### src/rtl/mod_exp_pkg.sv
// -----------------------------------------------------------------------------
// mod_exp_pkg
// Shared definitions for the modular-exponentiation engine.
//   - default operand / exponent widths
//   - FSM state encodings for mod_exp_engine
//   - ct_latency(): accept-to-done edge count of the constant-time build
// No ports (package).
// -----------------------------------------------------------------------------
package mod_exp_pkg;

  localparam int DEFAULT_WIDTH = 6;
  localparam int DEFAULT_EXP_W = 6;

  localparam logic [2:0] S_IDLE = 3'd0;
  localparam logic [2:0] S_LOAD = 3'd1;
  localparam logic [2:0] S_SCAN = 3'd2;
  localparam logic [2:0] S_MUL  = 3'd3;
  localparam logic [2:0] S_SQR  = 3'd4;
  localparam logic [2:0] S_DONE = 3'd5;

  // Reduction costs width+1, then every exponent bit costs
  // SCAN (1) + MUL (width+1) + SQR (width+1).
  function automatic int ct_latency(input int width, input int exp_w);
    return (width + 1) * (2 * exp_w + 1) + exp_w;
  endfunction

endpackage

### src/rtl/mod_exp_engine_if.sv
// -----------------------------------------------------------------------------
// mod_exp_engine_if
// Request/response bundle between the key/data registers and the engine.
//   start    : request, honoured only while ready is high
//   base     : message / ciphertext (may be >= modulus)
//   exponent : key (e or d)
//   modulus  : N
//   ready    : engine idle
//   done     : one-cycle pulse, result/error valid
//   error    : modulus < 2 for the current operation
//   result   : base^exponent mod modulus
// Modports: master (requester side), slave (engine side).
// -----------------------------------------------------------------------------
interface mod_exp_engine_if #(
  parameter int WIDTH = 6,
  parameter int EXP_W = 6
) ();

  logic             start;
  logic [WIDTH-1:0] base;
  logic [EXP_W-1:0] exponent;
  logic [WIDTH-1:0] modulus;
  logic             ready;
  logic             done;
  logic             error;
  logic [WIDTH-1:0] result;

  modport master (
    output start, base, exponent, modulus,
    input  ready, done, error, result
  );

  modport slave (
    input  start, base, exponent, modulus,
    output ready, done, error, result
  );

endinterface

### src/rtl/mod_mult.sv
// -----------------------------------------------------------------------------
// mod_mult
// Interleaved (Blakley) modular multiplier, MSB-first over a:
//   r = 2r + a_i*b ; subtract n up to twice so r < n.
// Operands need b < n; a may be any value.  One invocation is exactly
// WIDTH+1 cycles: the go cycle latches operands, then WIDTH iterations.
// Ports:
//   clk, rst   : clock, synchronous active-high reset
//   go         : launch pulse (operands sampled with it)
//   a, b, n    : multiplicand, multiplier, modulus
//   busy       : iterations in progress
//   done       : high during the final iteration; p is valid in that cycle
//   p          : product a*b mod n (combinational next remainder)
// -----------------------------------------------------------------------------
module mod_mult #(
  parameter int WIDTH = 6
) (
  input  logic             clk,
  input  logic             rst,
  input  logic             go,
  input  logic [WIDTH-1:0] a,
  input  logic [WIDTH-1:0] b,
  input  logic [WIDTH-1:0] n,
  output logic             busy,
  output logic             done,
  output logic [WIDTH-1:0] p
);

  localparam int CNT_W = $clog2(WIDTH + 1);

  logic [WIDTH-1:0] a_q, b_q, n_q, r_q;
  logic [CNT_W-1:0] cnt;
  // 2r + b < 3n < 2^(WIDTH+2), so two guard bits suffice.
  logic [WIDTH+1:0] r_sh, r_1, r_2;

  // NOTE: every always_comb output gets a value on every path (here by
  // straight-line assignment); a missing branch would infer a latch.
  always_comb begin
    r_sh = {1'b0, r_q, 1'b0} + (a_q[WIDTH-1] ? {2'b00, b_q} : '0);
    r_1  = (r_sh >= {2'b00, n_q}) ? r_sh - {2'b00, n_q} : r_sh;
    r_2  = (r_1  >= {2'b00, n_q}) ? r_1  - {2'b00, n_q} : r_1;
  end

  assign p    = r_2[WIDTH-1:0];
  assign busy = (cnt != '0);
  assign done = (cnt == CNT_W'(1));

  // NOTE: reset is synchronous (sampled only on the clock edge) and all
  // state registers use non-blocking assignment so every flop sees the
  // pre-edge values of its neighbours.
  always_ff @(posedge clk) begin
    if (rst) begin
      a_q <= '0;
      b_q <= '0;
      n_q <= '0;
      r_q <= '0;
      cnt <= '0;
    end else if (go) begin
      a_q <= a;
      b_q <= b;
      n_q <= n;
      r_q <= '0;
      cnt <= CNT_W'(WIDTH);
    end else if (busy) begin
      r_q <= p;
      a_q <= a_q << 1;
      cnt <= cnt - 1'b1;
    end
  end

endmodule

### src/rtl/mod_exp_engine.sv
// -----------------------------------------------------------------------------
// mod_exp_engine
// Sequential right-to-left square-and-multiply: result = base^exponent mod N.
// The FSM only sequences one mod_mult instance and the acc / b / exponent
// registers.  The base reduction (b = base*1 mod N) is launched on the accept
// edge itself, so LOAD spans the WIDTH iteration cycles.
// Ports:
//   clk  : clock, all logic on the rising edge
//   rst  : synchronous active-high reset, aborts any operation
//   bus  : mod_exp_engine_if.slave (start/operands in, ready/done/error/result)
// Build option:
//   MOD_EXP_CONST_TIME_EN - process every exponent bit and always run the
//   multiply (product discarded for 0 bits); fixed latency ct_latency().
// -----------------------------------------------------------------------------
module mod_exp_engine
  import mod_exp_pkg::*;
#(
  parameter int WIDTH = DEFAULT_WIDTH,
  parameter int EXP_W = DEFAULT_EXP_W
) (
  input logic             clk,
  input logic             rst,
  mod_exp_engine_if.slave bus
);

`ifdef MOD_EXP_CONST_TIME_EN
  localparam bit CONST_TIME = 1'b1;
`else
  localparam bit CONST_TIME = 1'b0;
`endif

  localparam int CNT_W = $clog2(EXP_W + 1);

  logic [2:0]       state;
  logic [WIDTH-1:0] acc, b_q, n_q, result_q;
  logic [EXP_W-1:0] exp_sh;
  logic [CNT_W-1:0] cnt;
  logic             error_q, go_q;

  logic             launch, mult_go, mult_busy, mult_done;
  logic [WIDTH-1:0] mult_a, mult_b, mult_n, mult_p;

  // Accept with modulus >= 2 starts the reduction in the same cycle.
  assign launch  = (state == S_IDLE) && bus.start && (bus.modulus[WIDTH-1:1] != '0);
  assign mult_go = launch || go_q;

  // Operand select: IDLE reduces the raw base, MUL is acc*b, SQR is b*b.
  always_comb begin
    mult_a = b_q;
    mult_b = b_q;
    mult_n = n_q;
    if (state == S_IDLE) begin
      mult_a = bus.base;
      mult_b = WIDTH'(1);
      mult_n = bus.modulus;
    end else if (state == S_MUL) begin
      mult_a = acc;
    end
  end

  mod_mult #(.WIDTH(WIDTH)) u_mult (
    .clk  (clk),
    .rst  (rst),
    .go   (mult_go),
    .a    (mult_a),
    .b    (mult_b),
    .n    (mult_n),
    .busy (mult_busy),
    .done (mult_done),
    .p    (mult_p)
  );

  always_ff @(posedge clk) begin
    if (rst) begin
      state    <= S_IDLE;
      acc      <= '0;
      b_q      <= '0;
      n_q      <= '0;
      exp_sh   <= '0;
      cnt      <= '0;
      result_q <= '0;
      error_q  <= 1'b0;
      go_q     <= 1'b0;
    end else begin
      go_q <= 1'b0;
      case (state)
        S_IDLE: begin
          if (bus.start) begin
            b_q    <= bus.base;
            n_q    <= bus.modulus;
            exp_sh <= bus.exponent;
            if (launch) begin
              error_q <= 1'b0;
              state   <= S_LOAD;
            end else begin
              error_q  <= 1'b1;
              result_q <= '0;
              state    <= S_DONE;
            end
          end
        end
        S_LOAD: begin
          if (mult_done) begin
            b_q   <= mult_p;
            acc   <= WIDTH'(1);
            cnt   <= CNT_W'(EXP_W);
            state <= S_SCAN;
          end
        end
        S_SCAN: begin
          if (cnt == '0 || (!CONST_TIME && exp_sh == '0)) begin
            result_q <= acc;
            state    <= S_DONE;
          end else begin
            go_q  <= 1'b1;
            state <= (CONST_TIME || exp_sh[0]) ? S_MUL : S_SQR;
          end
        end
        S_MUL: begin
          if (mult_done) begin
            // In the constant-time build a 0 bit still multiplies; keep acc.
            if (exp_sh[0]) acc <= mult_p;
            go_q  <= 1'b1;
            state <= S_SQR;
          end
        end
        S_SQR: begin
          if (mult_done) begin
            b_q    <= mult_p;
            exp_sh <= exp_sh >> 1;
            cnt    <= cnt - 1'b1;
            // Constant-time: the last square ends the run directly so the
            // latency is exactly ct_latency() with no trailing SCAN.
            if (CONST_TIME && cnt == CNT_W'(1)) begin
              result_q <= acc;
              state    <= S_DONE;
            end else begin
              state <= S_SCAN;
            end
          end
        end
        S_DONE:  state <= S_IDLE;
        default: state <= S_IDLE;
      endcase
    end
  end

  assign bus.ready  = (state == S_IDLE);
  assign bus.done   = (state == S_DONE);
  assign bus.error  = error_q;
  assign bus.result = result_q;

  // The multiplier is only ever busy inside LOAD, MUL or SQR.
  a_mult_idle : assert property (@(posedge clk) disable iff (rst)
    (state == S_IDLE || state == S_SCAN || state == S_DONE) |-> !mult_busy);

endmodule

### src/flat_wrapper.sv
// flat-port wrapper written by rule: the top's interface ports become plain ports
module mod_exp_engine_flat import mod_exp_pkg::*;
#(
  parameter int WIDTH = DEFAULT_WIDTH,
  parameter int EXP_W = DEFAULT_EXP_W
)
  (clk, rst, bus_start, bus_base, bus_exponent, bus_modulus, bus_ready, bus_done, bus_error, bus_result);
  mod_exp_engine_if #(.WIDTH(WIDTH), .EXP_W(EXP_W)) bus_i ();
  input logic clk;
  input logic rst;
  input wire logic [$bits(bus_i.start)-1:0] bus_start;
  input wire logic [$bits(bus_i.base)-1:0] bus_base;
  input wire logic [$bits(bus_i.exponent)-1:0] bus_exponent;
  input wire logic [$bits(bus_i.modulus)-1:0] bus_modulus;
  output wire logic [$bits(bus_i.ready)-1:0] bus_ready;
  output wire logic [$bits(bus_i.done)-1:0] bus_done;
  output wire logic [$bits(bus_i.error)-1:0] bus_error;
  output wire logic [$bits(bus_i.result)-1:0] bus_result;
  assign bus_i.start = bus_start;
  assign bus_i.base = bus_base;
  assign bus_i.exponent = bus_exponent;
  assign bus_i.modulus = bus_modulus;
  assign bus_ready = bus_i.ready;
  assign bus_done = bus_i.done;
  assign bus_error = bus_i.error;
  assign bus_result = bus_i.result;
  mod_exp_engine #(.WIDTH(WIDTH), .EXP_W(EXP_W)) u_core (.clk(clk), .rst(rst), .bus(bus_i));
endmodule
### config.mk
export PLATFORM = asap7
export DESIGN_NAME = mod_exp_engine_flat
export DESIGN_NICKNAME = d
export VERILOG_FILES = /design/src/rtl/mod_exp_pkg.sv /design/src/rtl/mod_exp_engine_if.sv /design/src/rtl/mod_mult.sv /design/src/rtl/mod_exp_engine.sv /design/src/flat_wrapper.sv
export SDC_FILE = /design/constraint.sdc
export NUM_CORES = 1
export LEC_CHECK = 0
export ABC_AREA = 1
export BUFFER_PORTS_ARGS = -buffer_cell BUFx2_ASAP7_75t_R
export CORE_MARGIN = 1
export CORE_UTILIZATION = 35
export CORNER = BC
export CTS_CLUSTER_SIZE = 40
export DETAILED_ROUTE_END_ITERATION = 10
export GPL_TIMING_DRIVEN = 0
export PLACE_DENSITY = 0.6
export SYNTH_ARGS = -nofsm -noshare
export SYNTH_HDL_FRONTEND = slang
export SYNTH_HIERARCHICAL = 1
export SYNTH_MINIMUM_KEEP_SIZE = 0
export SYNTH_SLANG_ARGS = --single-unit
### constraint.sdc
# times in ps, capacitances in fF
create_clock -name clk -period 615 [get_ports clk]
set_input_delay 61.5 -clock clk [delete_from_list [all_inputs] [get_ports clk]]
set_output_delay 61.5 -clock clk [all_outputs]
set_load 1 [all_outputs]
======== Yosys cells after proc, flatten, opt, wreduce, memory -nomap -nowiden ========
Cells that the tools add are included.
operators by class
  eq/ne operators ......................... 14
  order comparisons ....................... 2
  shift-type cells ........................ 0
  bitwise gates (word level) .............. 0
  $mul .................................... 0
  reduce and logical (&&, ||, !) cells .... 24
  multiplexer cells ....................... 39
  add/sub/neg operators ................... 5
  div/mod/pow operators ................... 0
operators by type and width
  cell                                                                     count
  6-bit 2-to-1 mux                                                         18
  6-bit case mux with 2 select lines                                       4
  3-bit 2-to-1 mux                                                         10
  8-bit by 6-bit >= comparator with 1-bit output                           2
  2-bit by 1-bit inequality test with 1-bit output, second input constant  6
  3-bit case mux with 4 select lines                                       1
  3-bit AND reduction                                                      4
  2-bit nonzero test                                                       6
  7-bit by 8-bit adder with 8-bit output                                   1
  8-bit 2-to-1 mux                                                         1
  4-bit AND reduction                                                      2
  8-bit by 6-bit subtractor with 8-bit output                              1
  3-bit by 1-bit equality test with 1-bit output, second input constant    2
  3-bit by 2-bit equality test with 1-bit output, second input constant    2
  3-bit equality test, second input constant                               2
  3-bit logical NOT                                                        2
  6-bit logical NOT                                                        1
  3-bit case mux with 2 select lines                                       1
  3-bit by 1-bit subtractor with 3-bit output, second input constant       2
  6-bit subtractor                                                         1
  5-bit nonzero test                                                       1
  2-bit inequality test, second input constant                             2
  2-bit OR reduction                                                       2
  1-bit 2-to-1 mux                                                         3
  5 further kinds                                                          7
word-level totals
  memories ................................ 0
  bits of input ports ..................... 21
  bits in writable memories ............... 0
  ROM bits ................................ 0
  output and inout port bits .............. 9
  latch bits .............................. 0
  flip-flop bits (word level) ............. 65

======== Longest topological paths before layout ========
Gate-level depths: netlist (run 1).
  depth in word-level cells ............... 9
  depth in mapped cells ................... 29
  mapped depth without buffers ............ 28

======== Hierarchy ========
The synthesis (run 1) kept the hierarchy.
by module, submodules not included
  module          area an instance (sq um)  instances  cells each
  mod_exp_engine  36.479                    1          309
  mod_mult        33.286                    1          284

======== Least setup slack after synthesis (run 1) ========
Ideal clock, no wire load.
  path type ............................... register to register
  start ................................... reg u_core.u_mult.a_q[5]
  end ..................................... reg u_core.b_q[4]
  path slack .............................. 86.6 ps
  setup time .............................. 13.9 ps
  arrival ................................. 514.5 ps
  buffers on the path ..................... 2
  clock period less this slack ............ 528.4 ps
  cell stages (with the launch flop) ...... 30
  required time ........................... 601.1 ps
  cell sequence ........................... DFFHQNx1 -> BUFx6f -> NOR2x1 -> AND2x2 -> FAx1 -> MAJx2 -> AOI21x1 -> FAx1 -> INVx1 -> NAND2x1 -> NAND2x1 -> NOR2x1 -> INVx1 -> NOR2x1 -> NAND2x2 -> BUFx6f -> AOI21x1 -> OAI21x1 -> FAx1 -> AOI21x1 -> INVx1 -> AOI21x1 -> AOI21x1 -> NAND2x1 -> OAI21x1 -> INVx1 -> INVx1 -> OAI21x1 -> NAND2x1 -> AOI21x1
on the way
  word-level cells in the longest chain between the ends .. 8
  elaborated cells on any way between the ends .. 10
  those cells by class .................... 3 x add/sub; 2 x order compare; 5 x mux
ends and longest elaborated chain
  item                                                                                                                  line                                          RTL
  start, declared                                                                                                       mod_mult.sv:31                                logic [WIDTH-1:0] a_q, b_q, n_q, r_q;
  start signal, assigned                                                                                                mod_mult.sv:66                                a_q <= a_q << 1;
  6-bit 2-to-1 mux (*)                                                                                                  mod_mult.sv:39                                r_sh = {1'b0, r_q, 1'b0} + (a_q[WIDTH-1] ? {2'b00, b_q} : '0);
  7-bit by 8-bit adder with 8-bit output (*)                                                                            mod_mult.sv:39
  8-bit by 6-bit subtractor with 8-bit output / 8-bit by 6-bit >= comparator with 1-bit output (equally long branches)  mod_mult.sv:40                                r_1 = (r_sh >= {2'b00, n_q}) ? r_sh - {2'b00, n_q} : r_sh;
  8-bit 2-to-1 mux (*)                                                                                                  mod_mult.sv:40
  8-bit by 6-bit >= comparator with 1-bit output / 6-bit subtractor (equally long branches)                             mod_mult.sv:41                                r_2 = (r_1 >= {2'b00, n_q}) ? r_1 - {2'b00, n_q} : r_1;
  6-bit 2-to-1 mux (*)                                                                                                  mod_mult.sv:41
  named net u_core.mult_p[4]                                                                                            mod_exp_engine.sv:41                          logic [WIDTH-1:0] mult_a, mult_b, mult_n, mult_p;
  6-bit 2-to-1 mux (*)                                                                                                  mod_exp_engine.sv:103, mod_exp_engine.sv:128
  6-bit case mux with 2 select lines (*)                                                                                mod_exp_engine.sv:86                          case (state)
  end signal, assigned                                                                                                  mod_exp_engine.sv:89                          b_q <= bus.base;
  end signal, assigned                                                                                                  mod_exp_engine.sv:104                         b_q <= mult_p;
  end signal, assigned                                                                                                  mod_exp_engine.sv:129                         b_q <= mult_p;
  end, declared                                                                                                         mod_exp_engine.sv:35                          logic [WIDTH-1:0] acc, b_q, n_q, result_q;
Mark *: on every way through the listed nets, which the timed path passes. The rest lies on a longest branch. The select of a mux whose other input is x is not followed.
A chain may end at the register's enable or synchronous reset.

======== Worst setup path in the final report (run 1) ========
  start ................................... reg u_core.u_mult.a_q[5]
  end ..................................... reg u_core.b_q[3]
Same word-level chain as after synthesis.

==> results of run 1 <==
## state kept, by name (all words and copies together) (netlist names)
| register | flops |
|---|---|
| u_core/acc | 6 |
| u_core/b_q | 6 |
| u_core/bus.error | 1 |
| u_core/bus.result | 6 |
| u_core/cnt | 3 |
| u_core/exp_sh | 6 |
| u_core/go_q | 1 |
| u_core/n_q | 6 |
| u_core/state | 3 |
| u_core/u_mult/a_q | 6 |
| u_core/u_mult/b_q | 6 |
| u_core/u_mult/cnt | 3 |
| u_core/u_mult/n_q | 6 |
| u_core/u_mult/r_q | 6 |
## how the worst max path moves through the flow
stage,endpoint,slack [ps]
final,u_core/b_q[3],34
after global routing,u_core/b_q[3],7
after CTS,u_core/b_q[3],35
after detailed placement,u_core/b_q[3],37
after global placement,u_core/b_q[3],44
after floorplan,u_core/b_q[4],87
## worst max-delay path, delay by kind of cell (launching register included)
kind            cells  cell delay (ps)
compound gates      9              135
simple gates        9              134
buf+inv             7              112
fa+ha+maj           4              140
flops               1               40
## cell families (layout without fill, tap and decap cells)
family	Yosys count	count (layout)
adder cells (fa/ha/maj)	10	10
XOR/XNOR	7	7
AND/OR/NAND/NOR	198	198
AO/OA/AOI/OAI	195	195
buffers and inverters	118	162
flip-flops	65	65
## cell type report
| cell class | count | area, um^2 |
|---|---|---|
| fillers | 981 | 117 |
| clock inverters | 1 | 0.0729 |
| well taps | 102 | 2.97 |
| plain buffers | 24 | 2.30 |
| inverters | 94 | 4.33 |
| flip-flops and latches | 65 | 19.0 |
| repair buffers | 29 | 2.11 |
| clock buffers | 14 | 1.74 |
| multi-input cells | 410 | 44.2 |
## metal layers
| metal | GRT usage | vias up |
|---|---|---|
| M7 | 0 | - |
| M6 | 0 | 0 |
| M5 | 0.0167 | 0 |
| M4 | 0.0177 | 29 |
| M3 | 0.146 | 148 |
| M2 | 0.149 | 2695 |
| M1 | - | 1983 |
## synthesized netlist by cell type (7+ instances only)
cell / instances
AND2x2: 11
AND3x1: 9
AO21x1: 44
AOI21x1: 58
BUFx2: 12
DFFHQNx1: 65
FAx1: 8
INVx1: 84
NAND2x1: 78
NAND2x2: 7
NAND3x1: 15
NOR2x1: 61
NOR3x1: 9
OA211x2: 12
OA21x2: 23
OAI21x1: 51
## through the flow
stage	hold slack, ps	setup slack, ps
after floorplan	36.5	86.6
after global placement	37.3	44.5
after detailed placement	38.0	36.9
after CTS	28.1	34.9
after global routing	26.5	7.01
final	29.9	33.7
==> results.md, run 1 <==
* Setup Buffers After CTS at 0
* Core area at 193 um^2
* ANT cells at 0
* CTS tree: built
* Cell area after layout at 76.7 um^2
* Largest family of logic cells by synthesized area: compound AO/OA/AOI/OAI gates
* Final #Nets at 662
* Vias in the first global route at 4828
* M2 Routed Length at 554 um
* Routed Antenna Nets at 0
* IO buf count at 29
* CTS sink cnt at 65
* Hold Path Class: primary input to flop
* Starting Density at 0.361
* Setup Total Neg Slack at 0 ps
* WHS Endpoint: u_core/exp_sh[5]
* Skew final at 2.85 ps
* H-tree depth at 3
* DP Wirelength at 1.12 mm
* Worst slew pin tran at 105 ps
* R2R setup slack at 34 ps
* CTS root buf: BUFx4
* Placed inst area at 74.9 um^2
* Share of layout cells above drive strength 1 at 0.226
* Hold buffer count at CTS at 0
* DR WL M4 at 67 um
* Setup crit end kind: flop
* Post-synthesis async set-or-reset flop share at 0
* Die H at 16.1 um
* Top Layer Used: M5
* Data arrival, critical path at 617 ps
* Final Max Slew Viols at 0
* Setup crit start: u_core/u_mult/a_q[5]
* Syn. warnings at 34
* Synthesized area at 69.8 um^2
* DR DRC count at 0
* Post-synthesis adder-cell area fraction at 0.0272
* Synth Register Bits at 65
* Crit-path most repeated cell: AOI21x1
* Most frequent cells in the layout: INVx1 (84), NAND2x1 (78), DFFHQNx1 (65)
* Final WL at 1.39 mm
* R2r startpoint: u_core/u_mult/a_q[5]
* Global-route wire length before repair at 2.29 mm
* Worst rel slew slack at 0.673
* Max Fanout on Critical Path at 10
* Simple-gate share of the synthesized area at 0.284
* Compound-Gate Fraction of Synth Area at 0.306
* Routed vias/inst at 6.57
* CTS Buf Count at 9
* Final core occ at 0.397
* Largest net degree at the start of global routing at 11
* Routed vias at 4855
* Area Overhead vs Synth at 9.89%
* Worst hold start: bus_exponent[5]
* CP max stage cell: FAx1
* Unrepaired setup endpoints after global routing: false
* Clock latency at the later pin of the worst-skew pair at 47 ps
* Status: complete, no violations
* Clk buf depth at 2
* Row Count at 51
* Crit Reg-Reg Endpoint: u_core/b_q[3]
* Synth Area per Inst at 0.118 um^2
* Synth top area share at 0.272
* Setup violations, final at 0
* Drt wl/cell at 1.88 um
* Max_cap viols at 0
* Clock-pin slew on the worst setup and hold paths at 17 ps
* Top cell type by total area after synthesis: DFFHQNx1
* Placed cell count at 724
* Top post-synthesis cells by area: DFFHQNx1 (27%), NAND2x1 (9.8%), AOI21x1 (9.7%)
* Crit path kind: flop to flop
* Post-synth cell types at 33
* R2r worst-path depth at 29
* Router iterations before antenna repair at 3
* Overflow after GRT at 0
* Iter 0 DRT Violations at 58
* Synthesized net count at 622
* Final hold vios at 0
* Die width at 16.1 um
* Routed length on M3 at 741 um
* Die area at 260 um^2
* Worst EP required at 651 ps
* Min cycle time layout at 581 ps
* Main synth FF type: DFFHQNx1
* Commonest non-fill, non-tap cell in the layout: INVx1
* CP max stage delay at 61 ps
* Critical Path Source Type: flop
* Sequential share of the synthesized area at 0.272
* Cells after Synth at 593
* Cells resized by post-CTS repair at 0
* FMAX at 1720 MHz
* WHS Path Cells at 3
* Final worst-path cycle share at 0.945
* Xor and xnor fraction of the mapped netlist area at 0.0161
* Top-Level Pins at 30
* GPL Wtd Cong at 0.560
* Fin cells at 739
* GRT Util Overall at 0.0684
Power of run 1 is not shown: default switching activity piles up to over one toggle a cycle in this logic, so the estimate is an artifact.
==> run 2, diff against run 1 <==
--- a/config.mk
+++ b/config.mk
@@ -8,12 +8,12 @@
 export ABC_AREA = 1
 export BUFFER_PORTS_ARGS = -buffer_cell BUFx2_ASAP7_75t_R
 export CORE_MARGIN = 1
-export CORE_UTILIZATION = 35
+export CORE_UTILIZATION = 30
 export CORNER = BC
 export CTS_CLUSTER_SIZE = 40
 export DETAILED_ROUTE_END_ITERATION = 10
 export GPL_TIMING_DRIVEN = 0
-export PLACE_DENSITY = 0.6
+export PLACE_DENSITY = 0.54
 export SYNTH_ARGS = -nofsm -noshare
 export SYNTH_HDL_FRONTEND = slang
 export SYNTH_HIERARCHICAL = 1
==> run 2 against run 1 <==
Non-clock buffer count unchanged; cell area up 0.32%; die area rose by 15%; sequential share of layout area fell by 0.080 points; count of clock-buffer cells in the layout decreased by 3; core utilization decreased by 6.1 points; first-iteration DRC count up 24%; register-to-register slack worse by 3 ps; critical path depth stayed put; critical endpoint unchanged; highest routed layer unchanged.
==> results.md, run 2 (same netlist as run 1, synthesis figures left out) <==
* Worst slew pin tran at 106 ps
* IO buf count at 29
* Starting Density at 0.304
* Area Overhead vs Synth at 10.2%
* Die width at 17.2 um
* Cells resized by post-CTS repair at 0
* Fillers at 1146
* Final worst-path cycle share at 0.950
* Share of layout cells above drive strength 1 at 0.226
* Final hold vios at 0
* Vias in the first global route at 4760
* Die H at 17.2 um
* Final Max Slew Viols at 0
* Worst EP required at 650 ps
* GRT Util Overall at 0.0597
* Routed vias/inst at 6.46
* GPL Wtd Cong at 0.533
* ANT cells at 0
* Global-route wire length before repair at 2.30 mm
* Crit path kind: flop to flop
* DP Wirelength at 1.14 mm
* CTS Buf Count at 9
* H-tree depth at 3
* Critical Path Source Type: flop
* Clock-pin slew on the worst setup and hold paths at 17 ps
* Unrepaired setup endpoints after global routing: false
* CTS root buf: BUFx4
* Crit-path most repeated cell: AOI21x1
* Die area at 298 um^2
* Setup crit end kind: flop
* Worst rel slew slack at 0.670
* CP max stage cell: FAx1
* CTS sink cnt at 65
* Largest net degree at the start of global routing at 12
* Final #Nets at 662
* Setup Total Neg Slack at 0 ps
* R2R setup slack at 31 ps
* Max_cap viols at 0
* Clock latency at the later pin of the worst-skew pair at 47 ps
* Data arrival, critical path at 619 ps
* Routed Antenna Nets at 0
* Row Count at 56
* Setup Buffers After CTS at 0
* FF+latch area at 19.0 um^2
* Top-Level Pins at 30
* Hold Path Class: primary input to flop
* Overflow after GRT at 0
* Hold buffer count at CTS at 0
* Commonest non-fill, non-tap cell in the layout: INVx1
* Clk buf depth at 2
* Final WL at 1.42 mm
* Max Fanout on Critical Path at 10
* Most frequent cells in the layout: INVx1 (84), NAND2x1 (78), DFFHQNx1 (65)
* CP max stage delay at 61 ps
* Routed vias at 4839
* Router iterations before antenna repair at 3
* Core area at 229 um^2
* CTS tree: built
* Status: complete, no violations
* Min cycle time layout at 584 ps
* Iter 0 DRT Violations at 72
* DR DRC count at 0
* Area of the multi-input gates at 44.2 um^2
* Setup violations, final at 0
* FMAX at 1710 MHz
* Drt wl/cell at 1.89 um
* WHS at 29.6 ps
* Skew final at 2.92 ps
## run 2: changes by cell type in the layout (fill, tap and decap cells not counted)
cell,change
BUFx2,-2
BUFx4f,-1
INVx3,+3
## run 2: worst max-delay path, delay by kind of cell, from the launching register on
kind,cells,cell delay (ps)
adder cells (fa/ha/maj),4,139
buffers and inverters,7,115
AO/OA/AOI/OAI,9,135
AND/OR/NAND/NOR,9,133
flip-flops,1,40
## run 2: final timing paths
| path | from | to | cells past startpoint |
|---|---|---|---|
| worst max-delay path | u_core/u_mult/a_q[5] | u_core/b_q[3] | 29 |
| worst min-delay path | bus_exponent[5] | u_core/exp_sh[5] | 3 |
| worst max register to register | u_core/u_mult/a_q[5] | u_core/b_q[3] | 29 |
| worst min register to register | u_core/n_q[4] | u_core/n_q[4] | 1 |
## run 2: layout make-up
| cell class | instances | share of cell area |
|---|---|---|
| plain buffers | 24 | 0.0300 |
| clock buffers | 11 | 0.0191 |
| inverters | 94 | 0.0563 |
| clock inverters | 4 | 0.00379 |
| flip-flops and latches | 65 | 0.246 |
| multi-input cells | 410 | 0.574 |
| repair buffers | 29 | 0.0275 |
| well taps | 112 | 0.0425 |
## run 2: stage by stage
step	setup WS [ps]	cell area [um^2]	util	cells
floorplan	86.6	69.8	-	593
global placement	38.1	75.1	0.328	734
detailed placement	33.9	75.1	0.328	734
CTS	30.2	76.9	0.335	749
global route	0.769	76.9	0.335	749
finish	30.8	76.9	0.335	749
## run 2: routing by layer
| metal | part of all wire | vias to the layer above | global-route usage | wire length [um] |
|---|---|---|---|---|
| M7 | 0 | - | 0 | 0 |
| M3 | 0.52 | 131 | 0.125 | 737 |
| M5 | 0.028 | 0 | 0.0199 | 40 |
| M2 | 0.41 | 2692 | 0.134 | 580 |
| M1 | - | 1984 | - | - |
| M4 | 0.041 | 32 | 0.0114 | 58 |
| M6 | 0 | 0 | 0 | 0 |
Power of run 2 is left out for the same reason.
==> run 3, diff against run 2 <==
--- a/config.mk
+++ b/config.mk
@@ -13,7 +13,7 @@
 export CTS_CLUSTER_SIZE = 40
 export DETAILED_ROUTE_END_ITERATION = 10
 export GPL_TIMING_DRIVEN = 0
-export PLACE_DENSITY = 0.54
+export PLACE_DENSITY = 0.56
 export SYNTH_ARGS = -nofsm -noshare
 export SYNTH_HDL_FRONTEND = slang
 export SYNTH_HIERARCHICAL = 1
==> constraint.sdc (replaced) <==
# times in ps, capacitances in fF
create_clock -name clk -period 500 [get_ports clk]
set_input_delay 50 -clock clk [delete_from_list [all_inputs] [get_ports clk]]
set_output_delay 50 -clock clk [all_outputs]
set_load 1 [all_outputs]
==> run 3 against run 2 <==
Final cell count increased by 5.9%; worst hold slack got worse by 12 ps; cell area increased by 5.6%; via count rose by 2.8%; first-iteration DRC count increased by 9.7%; global-route usage rose by 0.10 points; flip-flop and latch count is the same; die area is the same; fmax is 19% higher; critical endpoint is now u_core/b_q[2]; sequential share of layout area shrank 1.3 points.
==> results.md, run 3 (same netlist as run 1, synthesis figures left out) <==
* Final Max Slew Viols at 0
* IO buf count at 29
* Critical Path Source Type: flop
* Commonest non-fill, non-tap cell in the layout: NAND2x1
* Max_cap viols at 0
* ANT cells at 0
* GRT Util Overall at 0.0608
* Data arrival, critical path at 524 ps
* Skew final at 3.33 ps
* Share of layout cells above drive strength 1 at 0.300
* Setup violations, final at 0
* Final WL at 1.44 mm
* FF+latch area at 19.0 um^2
* Most frequent cells in the layout: NAND2x1 (75), INVx1 (74), DFFHQNx1 (65)
* Clk buf depth at 2
* Core area at 229 um^2
* GPL Wtd Cong at 0.556
* DP Wirelength at 1.13 mm
* Area Overhead vs Synth at 16.4%
* Vias in the first global route at 4894
* Worst slew pin tran at 85.9 ps
* Area of the multi-input gates at 44.7 um^2
* Crit-path most repeated cell: INVx1
* Max Fanout on Critical Path at 6
* DR DRC count at 0
* CTS root buf: BUFx4
* FMAX at 2040 MHz
* Min cycle time layout at 489 ps
* Unrepaired setup endpoints after global routing: true
* Worst EP required at 535 ps
* Drt wl/cell at 1.82 um
* CTS Buf Count at 9
* Worst rel slew slack at 0.732
* Starting Density at 0.304
* H-tree depth at 3
* Final worst-path cycle share at 0.978
* Overflow after GRT at 0
* CP max stage delay at 40 ps
* Final #Nets at 707
* CTS tree: built
* Iter 0 DRT Violations at 79
* Setup crit end kind: flop
* Fillers at 1100
* CP max stage cell: DFFHQNx1
* Setup Total Neg Slack at 0 ps
* Routed vias at 4974
* Final hold vios at 0
* Row Count at 56
* Global-route wire length before repair at 2.34 mm
* WHS at 17.8 ps
* Die H at 17.2 um
* Routed vias/inst at 6.27
* Top-Level Pins at 30
* Clock-pin slew on the worst setup and hold paths at 16 ps
* Router iterations before antenna repair at 3
* Status: complete, no violations
* Crit path kind: flop to flop
* Clock latency at the later pin of the worst-skew pair at 47 ps
* CTS sink cnt at 65
* Routed Antenna Nets at 0
* Die area at 298 um^2
* Hold Path Class: primary input to flop
* Die width at 17.2 um
* Largest net degree at the start of global routing at 11
[run 3: changes by cell type in the layout (fill, tap and decap cells not counted), moves of 3 or more]
cell,before,now
NAND2x1,78,75
NAND2x2,7,10
INVx1,84,74
BUFx3,5,50
INVx2,6,16
[run 3: critical path, delay by kind of cell (launching register included)]
kind / cells / cell delay, ps
simple gates: 8 / 95
buf+inv: 11 / 140
compound gates: 6 / 83
flops: 1 / 40
xor+xnor: 1 / 30
fa+ha+maj: 4 / 81
[run 3: what timing repair did]
item / 4_1_cts / 5_1_grt
hold buffers: 0 / 0
pin swaps: 14 / 30
gates resized for setup: 4 / 10
setup buffers: 25 / 20
setup endpoints to repair: 18 / 13
[run 3: metal layers]
layer | wire length [um] | share of wire | track usage | up-vias
M3 | 778 | 0.54 | 0.131 | 141
M6 | 0 | 0 | 0 | 0
M5 | 30 | 0.021 | 0.0154 | 0
M4 | 57 | 0.040 | 0.0148 | 30
M7 | 0 | 0 | 0 | -
M2 | 574 | 0.40 | 0.132 | 2732
M1 | - | - | - | 2071
[run 3: cell type report]
type / instances / area share
tap: 112 / 0.0402
clock buffer: 12 / 0.0170
sequential: 65 / 0.233
clock inverter: 2 / 0.00179
inverter: 94 / 0.0551
buffer: 24 / 0.0284
multi-input combinational: 410 / 0.550
timing repair buffer: 74 / 0.0745
[run 3: through the flow]
stage,cells,area (um^2),setup WS [ps],util
4_1_cts,773,79.3,0.158,0.345
3_3_place_gp,734,75.4,-68.6,0.329
5_1_grt,793,81.2,-18.0,0.354
3_5_place_dp,734,75.4,-74.0,0.329
6_report,793,81.2,10.8,0.354
2_1_floorplan,593,70.0,-24.1,-
[run 3: final timing paths]
kind                            slack [ps]          endpoint  cells after the start                  from
worst max-delay path                    11     u_core/b_q[2]                     30  u_core/u_mult/a_q[5]
worst min-delay path                    18  u_core/exp_sh[5]                      3       bus_exponent[5]
worst max register to register          11     u_core/b_q[2]                     30  u_core/u_mult/a_q[5]
worst min register to register          38     u_core/n_q[4]                      1         u_core/n_q[4]
Power of run 3 is left out for the same reason.
